<file path="src/rtl/svnes_serial_pkg.sv">
// +----------------------------------------------------------------------+
// | svnes_serial_pkg: shared types for the serial transmit/receive path  |
// | Rev 1.0                                                              |
// +----------------------------------------------------------------------+
`default_nettype none

package svnes_serial_pkg;

  typedef enum logic [2:0] {
    IDLE  = 3'd0,
    START = 3'd1,
    DATA  = 3'd2,
    PAR   = 3'd3,
    STOP  = 3'd4
  } uart_state_t;

  // Number of bit periods in one frame: start + data + optional parity + stop.
  function automatic int frame_bits(input int n, input int parity, input int stop_n);
    return 1 + n + parity + stop_n;
  endfunction

endpackage

`default_nettype wire

</file>
<file path="src/rtl/baud_tick.sv">
// +----------------------------------------------------------------------+
// | baud_tick: modulo-CLK_DIV counter with clear and a one-cycle tick    |
// | Rev 1.0                                                              |
// +----------------------------------------------------------------------+
`default_nettype none

module baud_tick #(
  parameter int CLK_DIV = 16,
  parameter int CW      = $clog2(CLK_DIV)
) (
  input  logic          clk,
  input  logic          n_reset,
  input  logic          clear,
  output logic [CW-1:0] count,
  output logic          tick
);

  localparam logic [CW-1:0] C_LAST = CW'(CLK_DIV - 1);

  logic [CW-1:0] count_q;
  logic [CW-1:0] count_d;

  always_comb begin
    count_d = count_q + CW'(1);
    if (clear || (count_q == C_LAST)) begin
      count_d = '0;
    end
  end

  always_ff @(posedge clk or negedge n_reset) begin
    if (!n_reset) begin
      count_q <= '0;
    end else begin
      count_q <= count_d;
    end
  end

  assign count = count_q;
  // Tick marks the final cycle of a bit period.
  assign tick  = !clear && (count_q == C_LAST);

endmodule

`default_nettype wire

</file>
<file path="src/rtl/uart_tx_drain.sv">
// +----------------------------------------------------------------------+
// | uart_tx_drain: pops a FWFT FIFO and sends each word as a UART frame  |
// | Rev 1.0                                                              |
// +----------------------------------------------------------------------+
`default_nettype none

module uart_tx_drain
  import svnes_serial_pkg::*;
#(
  parameter int N       = 8,
  parameter int CLK_DIV = 16,
  parameter int PARITY  = 0,
  parameter int STOP_N  = 1
) (
  input  logic         clk,
  input  logic         n_reset,
  input  logic         empty,
  input  logic [N-1:0] in,
  output logic         rdack,
  output logic         tx,
  output logic         busy,
  output logic         done
);

  localparam int CW = $clog2(CLK_DIV);
  localparam int BW = $clog2(N);

  localparam logic [CW-1:0] C_PRE_LAST = CW'(CLK_DIV - 2);
  localparam logic [BW-1:0] C_LAST_BIT = BW'(N - 1);
  localparam logic [BW-1:0] C_LAST_STP = BW'(STOP_N - 1);

  uart_state_t   state_q, state_d;
  logic [N-1:0]  shift_q, shift_d;
  logic          par_q, par_d;
  logic [BW-1:0] bit_q, bit_d;
  logic          tx_q, tx_d;
  logic          busy_q, busy_d;
  logic          rdack_q, rdack_d;
  logic          done_q, done_d;

  logic [CW-1:0] baud_count;
  logic          baud_tick_w;
  logic          load;

  baud_tick #(
    .CLK_DIV (CLK_DIV)
  ) u_baud (
    .clk     (clk),
    .n_reset (n_reset),
    .clear   (state_q == IDLE),
    .count   (baud_count),
    .tick    (baud_tick_w)
  );

  always_comb begin
    state_d = state_q;
    shift_d = shift_q;
    par_d   = par_q;
    bit_d   = bit_q;
    tx_d    = tx_q;
    busy_d  = busy_q;
    rdack_d = 1'b0;
    done_d  = 1'b0;
    load    = 1'b0;

    case (state_q)
      IDLE: begin
        tx_d   = 1'b1;
        busy_d = 1'b0;
        load   = !empty;
      end
      START: begin
        if (baud_tick_w) begin
          state_d = DATA;
          tx_d    = shift_q[0];
          shift_d = shift_q >> 1;
          bit_d   = '0;
        end
      end
      DATA: begin
        if (baud_tick_w) begin
          if (bit_q == C_LAST_BIT) begin
            bit_d = '0;
            if (PARITY != 0) begin
              state_d = PAR;
              tx_d    = par_q;
            end else begin
              state_d = STOP;
              tx_d    = 1'b1;
            end
          end else begin
            bit_d   = bit_q + BW'(1);
            tx_d    = shift_q[0];
            shift_d = shift_q >> 1;
          end
        end
      end
      PAR: begin
        if (baud_tick_w) begin
          state_d = STOP;
          tx_d    = 1'b1;
          bit_d   = '0;
        end
      end
      STOP: begin
        // done is registered, so raise it one cycle ahead of the frame end.
        done_d = (bit_q == C_LAST_STP) && (baud_count == C_PRE_LAST);
        if (baud_tick_w) begin
          if (bit_q == C_LAST_STP) begin
            if (!empty) begin
              load = 1'b1;
            end else begin
              state_d = IDLE;
              busy_d  = 1'b0;
              tx_d    = 1'b1;
              bit_d   = '0;
            end
          end else begin
            bit_d = bit_q + BW'(1);
          end
        end
      end
      default: begin
        state_d = IDLE;
        tx_d    = 1'b1;
        busy_d  = 1'b0;
      end
    endcase

    // Shared by the idle start and the back-to-back start at frame end.
    if (load) begin
      state_d = START;
      shift_d = in;
      par_d   = ^in;
      bit_d   = '0;
      tx_d    = 1'b0;
      busy_d  = 1'b1;
      rdack_d = 1'b1;
    end
  end

  always_ff @(posedge clk or negedge n_reset) begin
    if (!n_reset) begin
      state_q <= IDLE;
      shift_q <= '0;
      par_q   <= 1'b0;
      bit_q   <= '0;
      tx_q    <= 1'b1;
      busy_q  <= 1'b0;
      rdack_q <= 1'b0;
      done_q  <= 1'b0;
    end else begin
      state_q <= state_d;
      shift_q <= shift_d;
      par_q   <= par_d;
      bit_q   <= bit_d;
      tx_q    <= tx_d;
      busy_q  <= busy_d;
      rdack_q <= rdack_d;
      done_q  <= done_d;
    end
  end

  assign tx    = tx_q;
  assign busy  = busy_q;
  assign rdack = rdack_q;
  assign done  = done_q;

endmodule

`default_nettype wire

</file>
<file path="config.mk">
export PLATFORM = ihp-sg13g2
export DESIGN_NAME = uart_tx_drain
export DESIGN_NICKNAME = d
export VERILOG_FILES = /design/src/rtl/svnes_serial_pkg.sv /design/src/rtl/baud_tick.sv /design/src/rtl/uart_tx_drain.sv
export SDC_FILE = /design/constraint.sdc
export NUM_CORES = 1
export LEC_CHECK = 0
export ABC_AREA = 1
export ABC_CLOCK_PERIOD_IN_PS = 1100
export BUFFER_PORTS_ARGS = -buffer_cell sg13g2_buf_2
export CAP_MARGIN = 10
export CORE_MARGIN = 17
export CORE_UTILIZATION = 35
export DETAILED_ROUTE_END_ITERATION = 10
export SLEW_MARGIN = 30
export SYNTH_ARGS = -nofsm -noshare
export SYNTH_HDL_FRONTEND = slang
export SYNTH_SLANG_ARGS = --single-unit
</file>
<file path="constraint.sdc">
create_clock -name clk -period 1.1 [get_ports clk]
set_input_delay 0.11 -clock clk [delete_from_list [all_inputs] [get_ports clk]]
set_output_delay 0.11 -clock clk [all_outputs]
set_load 0.005 [all_outputs]
</file>
==> metrics.md <==
| Metric | Value |
|---|---|
| RSZ-0062 raised after global routing | `yes` |
| Number of synthesis warnings | `1` |
| Peak fanout along the critical path | `8` |
| Summed instance area of the synthesized netlist | `about 0.0021 mm²` |
| Worst slew margin relative to its limit | `90.3%` |
| Net count of the mapped netlist | `165` |
| Number of synthesized register bits | `22` |
| # setup viols final | `0` |
| Clock-pin slew on the worst setup and hold paths | `40 ps` |
| Max-fanout violation count | `0` |
| Number of remaining DRC errors | `0` |
| Sequential-to-total area share from yosys stat | `51.1%` |
| Effective utilization at floorplan | `36.1%` |
| Later-pin clock latency in the skew report | `190 ps` |
| Critical Path Start Type | `flop` |
| Fraction of power spent switching nets | `13.6%` |
| Total routing usage reported by global routing | `4.53%` |
| Biggest area contributors in the synthesized netlist | `dfrbpq_1 51%, nand2_1 21%, nand3_1 5.6%, inv_1 4.1%, nor2_1 3.4%` |
| DIE HEIGHT | `between 100 and 150 µm` |
| Number of diodes added for antenna fixing | `0` |
| I/O Pins | `15` |
| Vias in the first global route | `1,072` |
| Final HPWL from detailed placement | `approximately 2.9 mm` |
| Final worst path period share | `97.0%` |
| Final routed wirelength across all metal layers | `4.03 mm` |
| Detailed-route wire length per cell | `20.0 µm` |
| Metal3 routed WL | `1.66 mm` |
| Power, Total | `around 1.5 mW` |
| Synthesis-to-layout area growth | `26.9%` |
| Final Hold Viols | `0` |
| Core region area | `0.00584 mm²` |
| Cell depth of the worst flop-to-flop path | `10` |
| Chip width | `112 µm` |
| Overflow left after global routing | `0` |
| N_taps | `0` |
| Die ar. | `0.0125 mm²` |
| Number of buffers between clock root and the deepest sink | `2` |
| Static leakage | `~210 nW` |
| Count of nets after finishing | `~210` |
| Unique cell type count in the Yosys netlist | `18` |
| Mean post-synth cell area | `13.7 µm²` |
| Share of final-layout standard cells stronger than drive strength 1 | `33.7%` |
| Average vias per placed instance | `approximately 5.5` |
| Wire length on Metal2 | `2.20 mm` |
| Total via count in the routed design | `around 1,100` |
| Part of the power in registers | `73.0%` |
| Setup TNS after final layout | `0 ps` |
| CTS tree | `built` |
| Pint | `1.26 mW` |
| Dominant cell type by area after synthesis | `dfrbpq_1` |
| Final weighted congestion in routability-driven placement | `0.501` |
| Placement-stage cell area | `0.00238 mm²` |
| Min-Delay Path Class | `in2reg` |
| Final count of pins violating max slew | `0` |
| CP Capture Type | `flop` |
| Wire length of the first global-routing pass | `6.11 mm` |
| Clock tree root driver cell | `buf_4` |
| # port buffers | `14` |
| Arrival time worst endpoint | `1150 ps` |
| Required time of the worst setup path | `1180 ps` |
| Max-cap viol count | `0` |
| Final Critical Period | `1070 ps` |
| Max Fclk | `0.937 GHz` |
| Final Instance Area | `0.00267 mm²` |
| Status | `finished, final reports clean` |
| Worst hold stages | `3` |
| Number of H-tree levels | `2` |
| Sw power | `roughly 0.2 mW` |
| Iteration count of the initial detailed-routing pass | `4` |
| Initial DRC Count | `50` |
| Antenna violations before repair | `0` |
| Count of antenna-violating nets left after detailed routing | `0` |
| Sinks on the clock net | `22` |
| Worst hold margin | `79.8 ps` |
| Synthesized netlist cell count | `154` |
| Area share of the leading cell type in the synthesized netlist | `51.1%` |
| Number of buffers created by CTS | `5` |
| Maximum number of pins on one net before global-route repair | `9` |
| Portion of total power attributed to combinational logic | `1.7%` |
| Detailed-routed wire length on Metal4 | `~170 µm` |
| Part of the total power dissipated in the clock network | `approximately a quarter` |
| Startpoint-to-endpoint class of the critical path | `reg2reg` |
| Power per Cell Area | `about 540 mW/mm²` |
| Worst supply voltage drop on vdd | `between 6000 and 7000 µV` |
| Final cell utilization of the core | `between 40% and 50%` |
| Worst slew pin tran | `between 200 and 250 ps` |
| Number of rows created at floorplan | `20` |
| Worst Clk Skew | `2.80 ps` |
sequential cells by signal, indices dropped and copies added (netlist names):
register and flops:
tx 1, done 1, state_q 3, bit_q 3, u_baud.count 4, shift_q 8, rdack 1, busy 1
worst paths after layout:
path                                      start               to  slack [ps]
max in group asynchronous               n_reset         bit_q[0]         620
worst max register to register       state_q[0]       shift_q[1]          30
min in group asynchronous               n_reset       shift_q[3]         160
worst max-delay path                 state_q[0]       shift_q[1]          30
worst min-delay path                      in[7]       shift_q[7]          80
worst min register to register  u_baud.count[0]  u_baud.count[0]         270
Yosys cell counts:
master    number
a21oi_1        7
a21oi_2        2
buf_2          1
dfrbpq_1      22
inv_1         16
inv_2          3
inv_4          1
nand2_1       61
nand2_2        2
nand2b_1       1
nand3_1       13
nand4_1        1
nor2_1        10
nor2b_1        2
nor3_1         3
nor4_1         1
o21ai_1        7
xnor2_1        1
critical path: stages (launching register included):
cell      delay, ps
dfrbpq_2        210
inv_2            50
nand3_1         140
buf_2           120
nand2_2          40
nand2_2          60
a21oi_2         100
buf_8           110
inv_8            40
nand2_1          40
nand2_1          40
cell families (layout without fill, tap and decap cells):
logic type | Yosys count | count (layout) | synth area share, %
flops | 22 | 22 | 51.1
buf+inv | 21 | 69 | 6.11
simple gates | 94 | 94 | 34.7
compound gates | 16 | 16 | 7.40
xor+xnor | 1 | 1 | 0.688
final cells by class:
class | instances | area (µm²)
fill | 374 | 3170
sequential | 22 | 1090
multi-input combinational | 111 | 996
timing repair buffer | 41 | 365
inverter | 20 | 131
clock buffer | 6 | 79.8
clock inverter | 2 | 10.9
cells in the final DEF, fill, tap and decap left out:
cell type	count
a21oi_1	6
a21oi_2	3
buf_1	19
buf_2	20
buf_4	7
buf_8	1
dfrbpq_1	14
dfrbpq_2	8
inv_1	18
inv_2	2
inv_4	1
inv_8	1
nand2_1	44
nand2_2	19
nand2b_2	1
nand3_1	13
nand4_1	1
nor2_1	6
nor2_2	4
nor2b_1	2
nor3_1	2
nor3_2	1
nor4_1	1
o21ai_1	7
xnor2_1	1
repair_timing:
item	4_1_cts	5_1_grt
endpoints found under the setup margin	10	15
gates resized for setup	4	33
hold buffers	0	0
setup buffers	1	9
pin swaps	0	4
per-stage QoR:
step                      worst slack, ps  std cells
final                                33.0        202
after global routing                -49.0        202
after CTS                           -8.67        193
after detailed placement            -25.9        184
after global placement               27.0        184
after floorplan                     -21.2        154
routing by layer:
layer | track usage [%] | share of wire [%]
Metal4 | 0 | 4.2
Metal3 | 7.14 | 41
Metal5 | 0 | 0
Metal2 | 11.5 | 55
power groups by stage:
stage	logic (mW)	registers (mW)	clock network (mW)
finish	0.0249	1.06	0.368
global route	0.0275	1.06	0.414
CTS	0.0256	1.06	0.377
detailed placement	0.0256	1.07	0
global placement	0.0248	1.07	0
floorplan	0.000735	1.07	0
Note: power is estimated with default switching activity, not from simulation.
